This design was run with a modified .lib file in place of the original IHP SG13G2 PDK's. Gate delays, capacitances and power were changed (see the excerpt below), so these are not the results of the original IHP SG13G2. The PDK's .lef, .gds and wire RC files are unchanged.

`src/rtl/sync_fifo_pkg.sv`:
```
// sync_fifo_pkg: shared defaults and status bundle for the synchronous FIFO
package sync_fifo_pkg;
  localparam int DEFAULT_DSIZE = 8;
  localparam int DEFAULT_ASIZE = 4;
  typedef struct packed {
    logic wfull;
    logic rempty;
    logic walmost_full;
    logic ralmost_empty;
    logic overflow;
    logic underflow;
  } fifo_status_t;
endpackage

```
`src/rtl/fifo_mem.sv`:
```
// fifo_mem: DEPTH x DSIZE storage, synchronous write, asynchronous read
module fifo_mem #(
  parameter int DSIZE = 8,
  parameter int ASIZE = 4
) (
  input  logic             clk,
  input  logic             we,
  input  logic [ASIZE-1:0] waddr,
  input  logic [DSIZE-1:0] wdata,
  input  logic [ASIZE-1:0] raddr,
  output logic [DSIZE-1:0] rdata
);
  logic [DSIZE-1:0] mem_q [2**ASIZE];
  always_ff @(posedge clk) if (we) mem_q[waddr] <= wdata;
  assign rdata = mem_q[raddr];
endmodule

```
`src/rtl/sync_fifo_param.sv`:
```
// sync_fifo_param: single-clock FIFO with count-decoded flags and sticky over/underflow
// SYNC_FIFO_FWFT_EN selects first-word fall-through rdata; otherwise rdata is registered on pop.
module sync_fifo_param
  import sync_fifo_pkg::*;
#(
  parameter int DSIZE    = DEFAULT_DSIZE,
  parameter int ASIZE    = DEFAULT_ASIZE,
  parameter int AF_LEVEL = 12,
  parameter int AE_LEVEL = 4
) (
  input  logic             clk,
  input  logic             rst,
  input  logic             winc,
  input  logic [DSIZE-1:0] wdata,
  input  logic             rinc,
  output logic [DSIZE-1:0] rdata,
  output logic             wfull,
  output logic             rempty,
  output logic             walmost_full,
  output logic             ralmost_empty,
  output logic [ASIZE:0]   count,
  output logic             overflow,
  output logic             underflow
);
  localparam logic [ASIZE:0] FULL_N = {1'b1, {ASIZE{1'b0}}};
  localparam logic [ASIZE:0] AF_N = (ASIZE+1)'(AF_LEVEL);
  localparam logic [ASIZE:0] AE_N = (ASIZE+1)'(AE_LEVEL);
  logic [ASIZE-1:0] wptr_q, wptr_d, rptr_q, rptr_d;
  logic [ASIZE:0] count_q, count_d;
  logic overflow_q, overflow_d, underflow_q, underflow_d;
  logic wr_ok, rd_ok;
  logic [DSIZE-1:0] head;
  fifo_status_t st;
  fifo_mem #(.DSIZE(DSIZE), .ASIZE(ASIZE)) u_mem (
    .clk(clk), .we(wr_ok && !rst), .waddr(wptr_q), .wdata(wdata), .raddr(rptr_q), .rdata(head)
  );
  assign st = '{wfull: count_q == FULL_N, rempty: count_q == '0,
                walmost_full: count_q >= AF_N, ralmost_empty: count_q <= AE_N,
                overflow: overflow_q, underflow: underflow_q};
  assign wr_ok = winc && !st.wfull;
  assign rd_ok = rinc && !st.rempty;
  always_comb begin
    wptr_d = rst ? '0 : wptr_q + ASIZE'(wr_ok);
    rptr_d = rst ? '0 : rptr_q + ASIZE'(rd_ok);
    count_d = rst ? '0 : count_q + (ASIZE+1)'(wr_ok) - (ASIZE+1)'(rd_ok);
    overflow_d = !rst && (overflow_q || (winc && st.wfull));
    underflow_d = !rst && (underflow_q || (rinc && st.rempty));
  end
  always_ff @(posedge clk) begin
    wptr_q <= wptr_d;
    rptr_q <= rptr_d;
    count_q <= count_d;
    overflow_q <= overflow_d;
    underflow_q <= underflow_d;
  end
`ifdef SYNC_FIFO_FWFT_EN
  assign rdata = st.rempty ? '0 : head;
`else
  logic [DSIZE-1:0] rdata_q, rdata_d;
  assign rdata_d = rst ? '0 : rd_ok ? head : rdata_q;
  always_ff @(posedge clk) rdata_q <= rdata_d;
  assign rdata = rdata_q;
`endif
  assign wfull = st.wfull;
  assign rempty = st.rempty;
  assign walmost_full = st.walmost_full;
  assign ralmost_empty = st.ralmost_empty;
  assign overflow = st.overflow;
  assign underflow = st.underflow;
  assign count = count_q;
endmodule

```
`config.mk`:
```
export PLATFORM = ihp-sg13g2
export DESIGN_NAME = sync_fifo_param
export DESIGN_NICKNAME = d
export VERILOG_FILES = /design/src/rtl/sync_fifo_pkg.sv /design/src/rtl/fifo_mem.sv /design/src/rtl/sync_fifo_param.sv
export SDC_FILE = /design/constraint.sdc
export NUM_CORES = 1
export LEC_CHECK = 0
export ABC_AREA = 1
export ABC_CLOCK_PERIOD_IN_PS = 2300
export BUFFER_PORTS_ARGS = -buffer_cell sg13g2_buf_4
export CORE_MARGIN = 20
export CORE_UTILIZATION = 45
export CTS_CLUSTER_DIAMETER = 100
export CTS_CLUSTER_SIZE = 5
export DETAILED_ROUTE_END_ITERATION = 10
export LIB_FILES = /design/modified/sg13g2_stdcell_typ_1p20V_25C.lib
export SYNTH_ARGS = -nofsm -noshare
export SYNTH_HDL_FRONTEND = slang
export SYNTH_SLANG_ARGS = --single-unit
```
`constraint.sdc`:
```
create_clock -name clk -period 2.3 [get_ports clk]
set_clock_uncertainty 0.2 [all_clocks]
set_input_delay 0 -clock clk [delete_from_list [all_inputs] [get_ports clk]]
set_output_delay 0 -clock clk [all_outputs]
set_load 0.01 [all_outputs]
```
`ihp-sg13g2_excerpts/config.mk`:
```
# From ihp-sg13g2/config.mk (excerpt)
# A value set with ?= is a default, which the design's own settings replace.
export DONT_USE_CELLS += \
sg13g2_lgcp_1 \
sg13g2_sighold \
sg13g2_slgcp_1 \
sg13g2_dfrbp_2
export IO_PLACER_V ?= Metal2
export IO_PLACER_H ?= Metal3
export MIN_ROUTING_LAYER    ?= Metal2
export MAX_ROUTING_LAYER    ?= Metal5
```
`ihp-sg13g2_excerpts/tech.lef`:
```
# From ihp-sg13g2/lef/sg13g2_tech.lef (excerpt)
LAYER Metal2
  TYPE ROUTING ;
  DIRECTION VERTICAL ;
  PITCH 0.48 ;
  WIDTH 0.20 ;
END Metal2
LAYER Metal3
  TYPE ROUTING ;
  DIRECTION HORIZONTAL ;
  PITCH 0.42 ;
  WIDTH 0.20 ;
END Metal3
LAYER Metal4
  TYPE ROUTING ;
  DIRECTION VERTICAL ;
  PITCH 0.48 ;
  WIDTH 0.20 ;
END Metal4
LAYER Metal5
  TYPE ROUTING ;
  DIRECTION HORIZONTAL ;
  PITCH 0.42 ;
  WIDTH 0.20 ;
END Metal5
# From ihp-sg13g2/lef/sg13g2_stdcell.lef (excerpt)
SITE CoreSite
  CLASS CORE ;
  SIZE 0.48 BY 3.78 ;
END CoreSite
```
`ihp-sg13g2_excerpts/setRC.tcl`:
```
# From ihp-sg13g2/setRC.tcl (excerpt)
# Resistance in kohm and capacitance in pF, per um of wire. Final timing uses extracted values instead.
set_layer_rc -layer Metal2 -resistance 2.53519E-03 -capacitance 1.69121E-04
set_layer_rc -layer Metal3 -resistance 1.54329E-03 -capacitance 1.82832E-04
set_layer_rc -layer Metal4 -resistance 6.31424E-04 -capacitance 1.66454E-04
set_layer_rc -layer Metal5 -resistance 6.84051E-04 -capacitance 8.57431E-05
set_wire_rc -signal -resistance 2.07259E-03 -capacitance 1.73072E-04
set_wire_rc -clock -resistance 2.48603E-03 -capacitance 1.44812E-04
```
`ihp-sg13g2_excerpts/modified/cells.lib`:
```
/* modified .lib: these are not the original PDK's values */
/* Excerpt of the modified library that the flow read. Cells: for some kinds of gate, the type with
   the most total area after synthesis of run 1. It also covers part of the worst setup path after
   synthesis of run 1. Delay tables are given for some arcs of that path, cut to the rows and
   columns near its slews and loads. The other tables are samples, cut to their first index points.
   Everything else is left out. */
/* /design/modified/sg13g2_stdcell_typ_1p20V_25C.lib (modified) */
library (sg13g2_stdcell_typ_1p20V_25C) {
  delay_model : table_lookup;
  capacitive_load_unit (1,pf);
  leakage_power_unit : "1pW";
  time_unit : "1ns";
  voltage_unit : "1V";
  nom_voltage : 1.2;
  power_lut_template (POWER_7x7ds1) {
    variable_1 : input_transition_time;
    variable_2 : total_output_net_capacitance;
  }
  lu_table_template (TIMING_DELAY_7x7ds1) {
    variable_1 : input_net_transition;
    variable_2 : total_output_net_capacitance;
  }
  power_lut_template (passive_POWER_7x1ds1) {
    variable_1 : input_transition_time;
  }
  cell (sg13g2_a21oi_1) {
    area : 9.072;
    cell_leakage_power : 76.6996;
    pin (Y) {
      direction : "output";
      function : "!((A1*A2)+B1)";
      timing () {
        related_pin : "A1";
        timing_sense : negative_unate;
        timing_type : combinational;
        cell_rise (TIMING_DELAY_7x7ds1) {
          index_1 ("0.0186, 0.0966");
          index_2 ("0.001, 0.0234, 0.039");
          values ( \
            "0.027677, 0.105435, 0.158554", \
            "0.0428622, 0.124586, 0.177955" \
          );
        }
      }
    }
    pin (A1) {
      direction : "input";
      capacitance : 0.00388796;
      rise_capacitance : 0.00385184;
      fall_capacitance : 0.00392408;
    }
    pin (A2) {
      direction : "input";
      capacitance : 0.00393384;
      rise_capacitance : 0.00399361;
      fall_capacitance : 0.00387408;
    }
    pin (B1) {
      direction : "input";
      capacitance : 0.00371299;
      rise_capacitance : 0.00380395;
      fall_capacitance : 0.00362205;
    }
  }
  cell (sg13g2_and2_1) {
    area : 9.072;
    cell_leakage_power : 90.8226;
    pin (X) {
      direction : "output";
      function : "(A*B)";
      timing () {
        related_pin : "A";
        timing_sense : positive_unate;
        timing_type : combinational;
        cell_rise (TIMING_DELAY_7x7ds1) {
          index_1 ("0.0186, 0.0966, 0.174");
          index_2 ("0.001, 0.0234");
          values ( \
            "0.0397785, 0.0810492", \
            "0.0590923, 0.100947", \
            "0.0717666, 0.114117" \
          );
        }
      }
    }
    pin (A) {
      direction : "input";
      capacitance : 0.00254256;
      rise_capacitance : 0.00254437;
      fall_capacitance : 0.00254074;
    }
    pin (B) {
      direction : "input";
      capacitance : 0.00253612;
      rise_capacitance : 0.0025895;
      fall_capacitance : 0.00248274;
    }
  }
  cell (sg13g2_buf_8) {
    area : 23.5872;
    cell_leakage_power : 408.687;
    pin (X) {
      direction : "output";
      function : "A";
      timing () {
        related_pin : "A";
        timing_sense : positive_unate;
        timing_type : combinational;
        cell_rise (TIMING_DELAY_7x7ds1) {
          index_1 ("0.0186, 0.0966");
          index_2 ("0.001, 0.1872");
          values ( \
            "0.0419028, 0.0965332", \
            "0.0702589, 0.125771" \
          );
        }
      }
    }
    pin (A) {
      direction : "input";
      capacitance : 0.00753789;
      rise_capacitance : 0.00766379;
      fall_capacitance : 0.00741199;
    }
  }
  cell (sg13g2_dfrbpq_1) {
    area : 48.9888;
    cell_leakage_power : 296.099;
    pin (Q) {
      direction : "output";
      function : "IQ";
      timing () {
        related_pin : "CLK";
        timing_sense : non_unate;
        timing_type : rising_edge;
        cell_rise (TIMING_DELAY_7x7ds1) {
          index_1 ("0.0186, 0.0966");
          index_2 ("0.001, 0.0234");
          values ( \
            "0.15006, 0.212694", \
            "0.186128, 0.249314" \
          );
        }
      }
    }
    pin (CLK) {
      direction : "input";
      capacitance : 0.00368367;
      rise_capacitance : 0.00394924;
      fall_capacitance : 0.00337385;
      internal_power () {
        rise_power (passive_POWER_7x1ds1) {
          index_1 ("0.0186, 0.0966");
          values ( \
            "0.0102735, 0.00991427" \
          );
        }
      }
    }
    pin (D) {
      direction : "input";
      capacitance : 0.00188809;
      rise_capacitance : 0.00187467;
      fall_capacitance : 0.00190153;
    }
    pin (RESET_B) {
      direction : "input";
      capacitance : 0.00676526;
      rise_capacitance : 0.00677846;
      fall_capacitance : 0.00675425;
    }
    ff (IQ,IQN) {
      clear : "RESET_B'";
      clocked_on : "CLK";
      next_state : "D";
    }
  }
  cell (sg13g2_inv_1) {
    area : 5.4432;
    cell_leakage_power : 41.5821;
    pin (Y) {
      direction : "output";
      function : "!(A)";
      timing () {
        related_pin : "A";
        timing_sense : negative_unate;
        timing_type : combinational;
        cell_rise (TIMING_DELAY_7x7ds1) {
          index_1 ("0.0186, 0.0966");
          index_2 ("0.001, 0.0234, 0.039");
          values ( \
            "0.0154235, 0.0636727, 0.0961028", \
            "0.0298751, 0.0955342, 0.129256" \
          );
        }
      }
    }
    pin (A) {
      direction : "input";
      capacitance : 0.00341227;
      rise_capacitance : 0.00347385;
      fall_capacitance : 0.00335069;
    }
  }
  cell (sg13g2_nand2_1) {
    area : 7.2576;
    cell_leakage_power : 68.2463;
    pin (Y) {
      direction : "output";
      function : "!(A*B)";
      internal_power () {
        related_pin : "B";
        rise_power (POWER_7x7ds1) {
          index_1 ("0.0186, 0.0966");
          index_2 ("0.001, 0.0234, 0.039");
          values ( \
            "0.00245523, 0.00264093, 0.00260987", \
            "0.00226322, 0.00246959, 0.00247613" \
          );
        }
      }
    }
    pin (A) {
      direction : "input";
      capacitance : 0.00253962;
      rise_capacitance : 0.00257632;
      fall_capacitance : 0.00250291;
    }
    pin (B) {
      direction : "input";
      capacitance : 0.00262075;
      rise_capacitance : 0.00272451;
      fall_capacitance : 0.00251698;
    }
  }
  cell (sg13g2_nand2_2) {
    area : 10.8864;
    pin (Y) {
      direction : "output";
      function : "!(A*B)";
      timing () {
        related_pin : "A";
        timing_sense : negative_unate;
        timing_type : combinational;
        cell_fall (TIMING_DELAY_7x7ds1) {
          index_1 ("0.0186, 0.0966");
          index_2 ("0.001, 0.0468, 0.078");
          values ( \
            "0.0174882, 0.0809468, 0.122841", \
            "0.0306584, 0.107028, 0.14943" \
          );
        }
      }
    }
    pin (A) {
      direction : "input";
      capacitance : 0.00492063;
      rise_capacitance : 0.00500211;
      fall_capacitance : 0.00483915;
    }
    pin (B) {
      direction : "input";
      capacitance : 0.00502755;
      rise_capacitance : 0.00523803;
      fall_capacitance : 0.00481708;
    }
  }
  cell (sg13g2_nor2_1) {
    area : 7.2576;
    cell_leakage_power : 56.388;
    pin (Y) {
      direction : "output";
      function : "!(A+B)";
    }
    pin (A) {
      direction : "input";
      capacitance : 0.00377044;
      rise_capacitance : 0.0037351;
      fall_capacitance : 0.00380578;
    }
    pin (B) {
      direction : "input";
      capacitance : 0.00361963;
      rise_capacitance : 0.00371103;
      fall_capacitance : 0.00352822;
    }
  }
  cell (sg13g2_nor2_2) {
    area : 10.8864;
    pin (Y) {
      direction : "output";
      function : "!(A+B)";
      timing () {
        related_pin : "B";
        timing_sense : negative_unate;
        timing_type : combinational;
        cell_fall (TIMING_DELAY_7x7ds1) {
          index_1 ("0.0186, 0.0966");
          index_2 ("0.001, 0.0234");
          values ( \
            "0.0132373, 0.031899", \
            "0.0258843, 0.0583234" \
          );
        }
      }
    }
    pin (A) {
      direction : "input";
      capacitance : 0.00719612;
      rise_capacitance : 0.00713942;
      fall_capacitance : 0.00725281;
    }
    pin (B) {
      direction : "input";
      capacitance : 0.00694936;
      rise_capacitance : 0.00713139;
      fall_capacitance : 0.00676731;
    }
  }
  cell (sg13g2_o21ai_1) {
    area : 9.072;
    cell_leakage_power : 119.042;
    pin (Y) {
      direction : "output";
      function : "!((A1+A2)*B1)";
      timing () {
        related_pin : "A2";
        timing_sense : negative_unate;
        timing_type : combinational;
        cell_rise (TIMING_DELAY_7x7ds1) {
          index_1 ("0.0186, 0.0966, 0.174");
          index_2 ("0.001, 0.0234");
          values ( \
            "0.0356751, 0.131982", \
            "0.0536174, 0.153715", \
            "0.0662106, 0.174945" \
          );
        }
      }
      internal_power () {
        related_pin : "B1";
        rise_power (POWER_7x7ds1) {
          index_1 ("0.0186, 0.0966");
          index_2 ("0.001, 0.0234, 0.039");
          values ( \
            "0.00284813, 0.00371182, 0.003699", \
            "0.0025902, 0.00331488, 0.00338042" \
          );
        }
      }
    }
    pin (A1) {
      direction : "input";
      capacitance : 0.00313554;
      rise_capacitance : 0.00322169;
      fall_capacitance : 0.0030494;
    }
    pin (A2) {
      direction : "input";
      capacitance : 0.00310676;
      rise_capacitance : 0.00328061;
      fall_capacitance : 0.0029329;
    }
    pin (B1) {
      direction : "input";
      capacitance : 0.00298496;
      rise_capacitance : 0.00306865;
      fall_capacitance : 0.00290127;
    }
  }
  cell (sg13g2_tiehi) {
    area : 7.2576;
    cell_leakage_power : 59.8081;
    pin (L_HI) {
      direction : "output";
      function : "1";
    }
  }
  cell (sg13g2_xor2_1) {
    area : 14.5152;
    cell_leakage_power : 147.854;
    pin (X) {
      direction : "output";
      function : "(A^B)";
      timing () {
        related_pin : "A";
        timing_sense : non_unate;
        timing_type : combinational;
        cell_rise (TIMING_DELAY_7x7ds1) {
          index_1 ("0.0186, 0.0966");
          index_2 ("0.001, 0.0234, 0.039");
          values ( \
            "0.038172, 0.123934, 0.182671", \
            "0.0567707, 0.145449, 0.204378" \
          );
        }
      }
    }
    pin (A) {
      direction : "input";
      capacitance : 0.00683687;
      rise_capacitance : 0.00691824;
      fall_capacitance : 0.00675549;
    }
    pin (B) {
      direction : "input";
      capacitance : 0.00611138;
      rise_capacitance : 0.00620796;
      fall_capacitance : 0.0060148;
    }
  }
}
```
(results with the modified .lib)
Use of the excerpt's cells after synthesis of run 1.
Cells by type: dfrbpq_1 (number 151, total area 7397.3 um^2); o21ai_1 (number 167, total area 1515.0 um^2); nand2_1 (number 149, total area 1081.4 um^2); buf_8 (number 23, total area 542.5 um^2); a21oi_1 (number 37, total area 335.7 um^2); inv_1 (number 61, total area 332.0 um^2); nand2_2 (number 19, total area 206.8 um^2); nor2_1 (number 11, total area 79.8 um^2); and2_1 (number 4, total area 36.3 um^2); xor2_1 (number 2, total area 29.0 um^2); nor2_2 (number 2, total area 21.8 um^2); tiehi (number 1, total area 7.3 um^2); types not in the excerpt (11) (number 229, total area 2063.0 um^2); all cells (number 856, total area 13647.9 um^2).

Cell delays on the worst setup path before layout of run 1. OpenSTA, ideal clock, no wires.

Path type: flip-flop to flip-flop. Clock arrival at the launching flip-flop: 0.0000 ns.

Arc by arc: dfrbpq_1 (timing arc CLK to Q, edges rise to rise, input slew 0.0000 ns, fanout 2, output load 0.0177 pF, arc delay 0.1880 ns, output arrival 0.1880 ns); buf_8 (timing arc A to X, edges rise to rise, input slew 0.0779 ns, fanout 5, output load 0.0239 pF, arc delay 0.0703 ns, output arrival 0.2582 ns); nor2_2 (timing arc B to Y, edges rise to fall, input slew 0.0211 ns, fanout 2, output load 0.0051 pF, arc delay 0.0171 ns, output arrival 0.2754 ns); nand3_1 (timing arc B to Y, edges fall to rise, input slew 0.0259 ns, fanout 2, output load 0.0085 pF, arc delay 0.0339 ns, output arrival 0.3093 ns); nand2_2 (timing arc A to Y, edges rise to fall, input slew 0.0408 ns, fanout 1, output load 0.0074 pF, arc delay 0.0306 ns, output arrival 0.3399 ns); buf_8 (timing arc A to X, edges fall to fall, input slew 0.0242 ns, fanout 10, output load 0.0376 pF, arc delay 0.0590 ns, output arrival 0.3989 ns); nor3_2 (timing arc C to Y, edges fall to rise, input slew 0.0223 ns, fanout 2, output load 0.0051 pF, arc delay 0.0442 ns, output arrival 0.4430 ns); and2_1 (timing arc A to X, edges rise to rise, input slew 0.0472 ns, fanout 1, output load 0.0077 pF, arc delay 0.0592 ns, output arrival 0.5022 ns); buf_8 (timing arc A to X, edges rise to rise, input slew 0.0271 ns, fanout 4, output load 0.0200 pF, arc delay 0.0506 ns, output arrival 0.5528 ns); nand2_2 (timing arc A to Y, edges rise to fall, input slew 0.0179 ns, fanout 7, output load 0.0224 pF, arc delay 0.0470 ns, output arrival 0.5998 ns); buf_8 (timing arc A to X, edges fall to fall, input slew 0.0547 ns, fanout 10, output load 0.0285 pF, arc delay 0.0675 ns, output arrival 0.6673 ns); o21ai_1 (timing arc A2 to Y, edges fall to rise, input slew 0.0205 ns, fanout 1, output load 0.0019 pF, arc delay 0.0399 ns, output arrival 0.7072 ns).

Arrival time: 0.7072 ns. Required time: 1.9838 ns. Path slack: 1.2765 ns.

(results with the modified .lib)
==> impl_metrics.toml, run 1 <==
[outcome]
status = "finished with violations"
failed_checks = "fanout limit"

[clocking]
cts_tree = "done"
clockRootBuffer = "buf_8"
cts.clk_slew.worst_paths_ps = 20
cts_num_sinks = 151
cts.path.max_buffers = 3
cts_buffers = 49
htreeDepth = 5
clkLatencyLatePin_ps = 260

[grt]
grtUsageTotal = 0.0786
grt_pass1_vias = 6305
grt_pass1_wl_mm = 41.1
grt-ovfl-total = 0
antenna_found_initial = 0
grt_max_degree = 17

[sta]
tightest_slew_ps = 217
finalSetupViolations = 0
clock.fmax_mhz = 750
fin_crit_ps = 1330
drv_fanout = 1
finalHoldViolCount = 0
finalCritPeriodShare = 0.580
slew_violations = 0
rsz0062_at_grt = "false"
slew_headroom = 0.913
setup_tns_ps = 0

[setup_path]
cp.required_ps = 2240
worstPathMaxFanout = 8
cp-startpoint = "count[0]$_SDFF_PP0_"
r2r_setup_slack_ps = 970
crit_path_end_kind = "flop"
crit_path_end = "u_mem.mem_q[12][2]$_DFFE_PP_"
cp-start-kind = "flop"
r2r_start = "count[0]$_SDFF_PP0_"
worstPathArrival_ps = 1270
reg2reg_depth = 11
critical_path_class = "reg -> reg"
timing.rr.end = "u_mem.mem_q[12][2]$_DFFE_PP_"

[synth]
netlist-cell-type-count = 23
synth_area_leaders = "dfrbpq_1 (54%), o21ai_1 (11%), nand2_1 (7.9%)"
synth_top_area_share = 0.542
avgSynthCellArea_um2 = 15.9
synth-main-ff-cell = "dfrbpq_1"
synth-seq-cells = 151
synth_area_leader_cell = "dfrbpq_1"
synth_warnings = 1
netlist_area_um2 = 13600
syn_inst = 856
ys_seq_area_frac = 0.542

[floorplan]
fp.dieW_um = 214
taps = 0
rows = 45
ios = 31
core_um2 = 29600
initial_core_util = 0.462
dieArea_um2 = 45900
die-height_um = 214

[routing]
dr.pass1.iters = 4
drc_errors = 0
wirelength_mm = 26.1
drt-initial-drc-count = 274
antenna_left = 0
post_drt_wl_per_cell_um = 22.8
vias = 6180
post_drt_via_cell_ratio = 5.41

[final_layout]
fin_nets = 1148
multi_input_area_um2 = 5070
drive_gt1_frac = 0.0901
antenna_cells = 0
nFillCells = 1637
ff_latch_area_um2 = 7400
area_delta_synth_final_pct = 23.5

[power_and_ir_drop]
p_total_w = 0.00924
p_leak_nw = 841
power_density_nw_per_um2 = 548
vdd_drop_max_uv = 11800

[flow_run]
max_cap_violations = 0

[placement]
port_buffers = 30
gp_congestion = 0.458
dp_hpwl_mm = 19.4

[min_path]
hp-class = "in -> reg"
-- placed cells by master (no fill, tap or decap), drive strengths merged --
cell and n:
a21oi 37, and2 4, and3 1, buf 168, dfrbpq 151, dlygate4sd3 19
inv 71, nand2 168, nand2b 84, nand3 100, nand4 1, nor2 13
nor2b 2, nor3 3, o21ai 167, tiehi 151, xnor2 1, xor2 2
-- critical path: stages, from the launching register on --
cell and delay, ps:
dfrbpq_1 210, nor2_2 80, nand3_1 80, nand2_2 40
buf_1 120, nor3_2 40, and2_1 80, nand2_2 30
buf_1 120, buf_1 140, nand2_1 50, o21ai_1 20
-- synthesized netlist by cell type (4+ instances only) --
cell type,instances
buf_8,23
o21ai_1,167
a21oi_1,37
nand2_1,149
nand2_2,19
and2_1,4
dfrbpq_1,151
inv_1,61
nand2b_1,84
buf_1,21
buf_2,15
nor2_1,11
nand3_1,100
-- logic make-up (layout without fill, tap and decap cells) --
family          after synthesis  in the layout  share of synthesized area
flops                       151            151                      0.542
other cells                   1            151                   0.000532
simple gates                376            376                      0.233
compound gates              204            204                      0.136
xor+xnor                      3              3                    0.00319
buf+inv                     121            258                     0.0857
-- state kept, by name, indices dropped and copies added (netlist names) --
register     count
u_mem.mem_q    128
overflow         1
count            5
wptr_q           4
rptr_q           4
rdata            8
underflow        1
-- through the flow --
| stage | hold slack [ps] | instance area (um^2) | cells | util | worst slack (ps) |
|---|---|---|---|---|---|
| final | 22.3 | 16900 | 1143 | 0.570 | 967 |
| after detailed placement | -73.5 | 15000 | 1066 | 0.507 | 975 |
| after floorplan | -124 | 14700 | 1006 | - | 1280 |
| after CTS | 10.1 | 16900 | 1143 | 0.570 | 966 |
| after global placement | -74.1 | 15000 | 1066 | 0.507 | 970 |
| after global routing | 18.3 | 16900 | 1143 | 0.570 | 849 |
-- metal layers --
layer | global-route usage | routed length (um) | up-vias
Metal1 | - | - | 3353
Metal2 | 0.191 | 13000 | 2720
Metal3 | 0.130 | 11900 | 103
Metal4 | 0 | 1000 | 4
Metal5 | 0 | 97 | -
-- power by group --
| group | internal (W) | switching [W] | total, W |
|---|---|---|---|
| Combinational | 0.000743 | 0.000719 | 0.00146 |
| Clock | 0.00283 | 0.000955 | 0.00379 |
| Sequential | 0.00383 | 0.000157 | 0.00399 |
| Total | 0.00740 | 0.00183 | 0.00924 |
-- timing repair --
action / 4_1_cts / 5_1_grt
hold buffers: 19 / 0
hold endpoints to repair: 134 / 0
setup buffers: 0 / 0
resized for setup: 0 / 0
-- worst min-delay path by stage --
stage	slack (ps)	cells after the start	start	to
global route	20	4	wdata[7]	u_mem.mem_q[14][7]$_DFFE_PP_
global placement	-70	2	rst	overflow$_DFF_P_
detailed placement	-70	2	rst	count[3]$_SDFF_PP0_
finish	20	4	wdata[7]	u_mem.mem_q[10][7]$_DFFE_PP_
floorplan	-120	2	winc	overflow$_DFF_P_
CTS	10	4	rst	rdata[6]$_SDFFE_PP0P_
-- cell type report --
type	instances	share of cell area
tie	151	0.0650
clock inverter	9	0.00291
sequential	151	0.439
timing repair buffer	138	0.0826
multi-input combinational	583	0.301
inverter	62	0.0201
clock buffer	49	0.0893
No activity file was read; power rests on OpenSTA's default activity.
==> inputs of run 2 (changes only) <==
--- a/config.mk
+++ b/config.mk
@@ -6,7 +6,7 @@
 export NUM_CORES = 1
 export LEC_CHECK = 0
 export ABC_AREA = 1
-export ABC_CLOCK_PERIOD_IN_PS = 2300
+export ABC_CLOCK_PERIOD_IN_PS = 1400
 export BUFFER_PORTS_ARGS = -buffer_cell sg13g2_buf_4
 export CORE_MARGIN = 20
 export CORE_UTILIZATION = 45
==> constraint.sdc (replaced) <==
create_clock -name clk -period 1.4 [get_ports clk]
set_clock_uncertainty 0.2 [all_clocks]
set_input_delay 0 -clock clk [delete_from_list [all_inputs] [get_ports clk]]
set_output_delay 0 -clock clk [all_outputs]
set_load 0.01 [all_outputs]
(results with the modified .lib)
==> run 2 against run 1 <==
The run still ends with fanout limit unresolved. Register-to-register slack worse by 880 ps. Core utilization up 0.31 points. Total power rose by 65%. Cell count grew 0.61%. Worst hold slack lost 0.52 ps. Clock-buffer cell count stayed put. Flip-flop and latch count stayed put. Global-route usage rose by 0.23 points. Combinational power rose by 68%. Fmax grew 1.8%. Sequential share of layout area is 0.23 points lower. Critical endpoint is now u_mem.mem_q[7][7]$_DFFE_PP_. Largest cell class unchanged. Highest routed layer unchanged.
==> impl_metrics.toml, run 2 (synthesized netlist as in run 1, its figures left out) <==
[outcome]
status = "finished with violations"
failed_checks = "fanout limit"

[power_and_ir_drop]
p_leak_nw = 831
switching_share = 0.200
p_comb_frac = 0.161
vdd_drop_max_uv = 16500
power_density_nw_per_um2 = 900
intPower_w = 0.0122
clkPwrFrac = 0.410
share_seq_of_total_power = 0.429
p_sw_w = 0.00306

[final_layout]
fin_nets = 1155
final_common_cell = "o21ai_1"
area_delta_synth_final_pct = 24.1
drive_gt1_frac = 0.0965
layout.cells.non_filler = 1150
largest_reg_flops = 128
antenna_cells = 0
largest_register = "u_mem.mem_q"
fin_area_um2 = 16900
layout_common_cells = "o21ai_1 (167), tiehi (151), dfrbpq_1 (150), nand2_1 (149), nand3_1 (100)"

[flow_run]
max_cap_violations = 0

[clocking]
cts_buffers = 49
cts.path.max_buffers = 3
clkLatencyLatePin_ps = 260
htreeDepth = 5
cts.clk_slew.worst_paths_ps = 20
cts_setup_buffers = 0
cts_tree = "done"
clockRootBuffer = "buf_8"
cts_num_sinks = 151

[placement]
gp_congestion = 0.457
port_buffers = 30
place_inst = 1070
dp_slack_ps = 237
dp_hpwl_mm = 20.3
place_area_um2 = 15000

[setup_path]
crit_path_end_kind = "flop"
cp-start-kind = "flop"
cp.required_ps = 1340
worstPathMaxFanout = 8
cp_common_cell = "nand2_2"
crit_chain = "nor2_2 > nand3_1 > nand2_2 > nor3_2 > and2_1 > nand2_2 > nand2_1 > o21ai_1 > dlygate4sd3_1"
critical_path_buf_inv_count = 1
critPathTopFamily = "simple AND/OR/NAND/NOR gates"
critical_path_class = "reg -> reg"
worstPathArrival_ps = 1250
slowest_delay_ps = 280
cp_slowest_cell = "dlygate4sd3_1"

[grt]
grt_max_degree = 17
antenna_found_initial = 0
grt_pass1_wl_mm = 41.8
grt_pass1_vias = 6344
grt-ovfl-total = 0
grtUsageTotal = 0.0809

[sta]
tightest_slew_ps = 219
worst_hold_slack_ps = 21.8
rsz0062_at_grt = "false"
clock.fmax_mhz = 764
setup_slack_ps = 91.1
drv_fanout = 1
finalHoldViolCount = 0
fin_crit_ps = 1310
slew_headroom = 0.913
finalSetupViolations = 0
finalCritPeriodShare = 0.935
setup_tns_ps = 0
slew_violations = 0

[floorplan]
dieArea_um2 = 45900
fp.dieW_um = 214
taps = 0
core_um2 = 29600
initial_core_util = 0.462
rows = 45
ios = 31
die-height_um = 214

[routing]
antenna_left = 0
vias = 6368
drc_errors = 0
post_drt_wl_per_cell_um = 23.5
drt-initial-drc-count = 213
wirelength_mm = 27.1
dr.pass1.iters = 4
post_drt_via_cell_ratio = 5.54

[min_path]
hp-class = "in -> reg"
==> run 2: changes by cell type in the layout (fill, tap and decap cells not counted), sizes merged <==
| cell | previous run | this run |
|---|---|---|
| buf | 168 | 172 |
| dlygate4sd3 | 19 | 22 |
==> run 2: final cells by class <==
type / count / area [um^2]
multi-input cells: 583 / 5070
inverters: 62 / 339
clock buffers: 49 / 1500
tie cells: 151 / 1100
fillers: 1635 / 12600
flip-flops and latches: 151 / 7400
clock inverters: 9 / 49.0
repair buffers: 145 / 1480
==> run 2: worst reg2reg max path, stage by stage (launching register included) <==
cell and delay (ps):
dfrbpq_1 220, nor2_2 60, nand3_1 40, nand2_2 90, nor3_2 70, and2_1 100
nand2_2 80, nand2_1 30, o21ai_1 20, dlygate4sd3_1 280
==> run 2: per-stage QoR <==
step,util,power (W)
final,0.573,0.0153
after global routing,0.573,0.0158
after CTS,0.573,0.0153
after detailed placement,0.508,0.00896
after global placement,0.508,0.00894
after floorplan,-,0.00814
==> run 2: power groups by stage <==
| stage | clock network (W) | registers (W) | logic, W |
|---|---|---|---|
| after floorplan | 0 | 0.00651 | 0.00163 |
| after global placement | 0 | 0.00658 | 0.00236 |
| after detailed placement | 0 | 0.00659 | 0.00237 |
| after CTS | 0.00629 | 0.00655 | 0.00245 |
| after global routing | 0.00651 | 0.00660 | 0.00272 |
| final | 0.00625 | 0.00655 | 0.00246 |
==> run 2: final timing paths <==
path | from | to | depth (start not counted) | slack (ps)
max reg2reg | count[0]$_SDFF_PP0_ | u_mem.mem_q[7][7]$_DFFE_PP_ | 9 | 90
max | count[0]$_SDFF_PP0_ | u_mem.mem_q[7][7]$_DFFE_PP_ | 9 | 90
min reg2reg | u_mem.mem_q[0][3]$_DFFE_PP_ | u_mem.mem_q[0][3]$_DFFE_PP_ | 2 | 40
min | wdata[3] | u_mem.mem_q[9][3]$_DFFE_PP_ | 4 | 20
==> run 2: routing by layer <==
| layer | GRT usage | wire length (um) | up-vias |
|---|---|---|---|
| Metal1 | - | - | 3371 |
| Metal2 | 0.185 | 13200 | 2862 |
| Metal4 | 0.00127 | 765 | 4 |
| Metal3 | 0.142 | 13100 | 131 |
| Metal5 | 0 | 16 | - |
==> run 2: what timing repair did <==
action / in CTS / in global routing
resized for setup: 0 / 1
endpoints found under the setup margin: 0 / 1
endpoints found under the hold margin: 151 / 0
hold buffers: 22 / 0
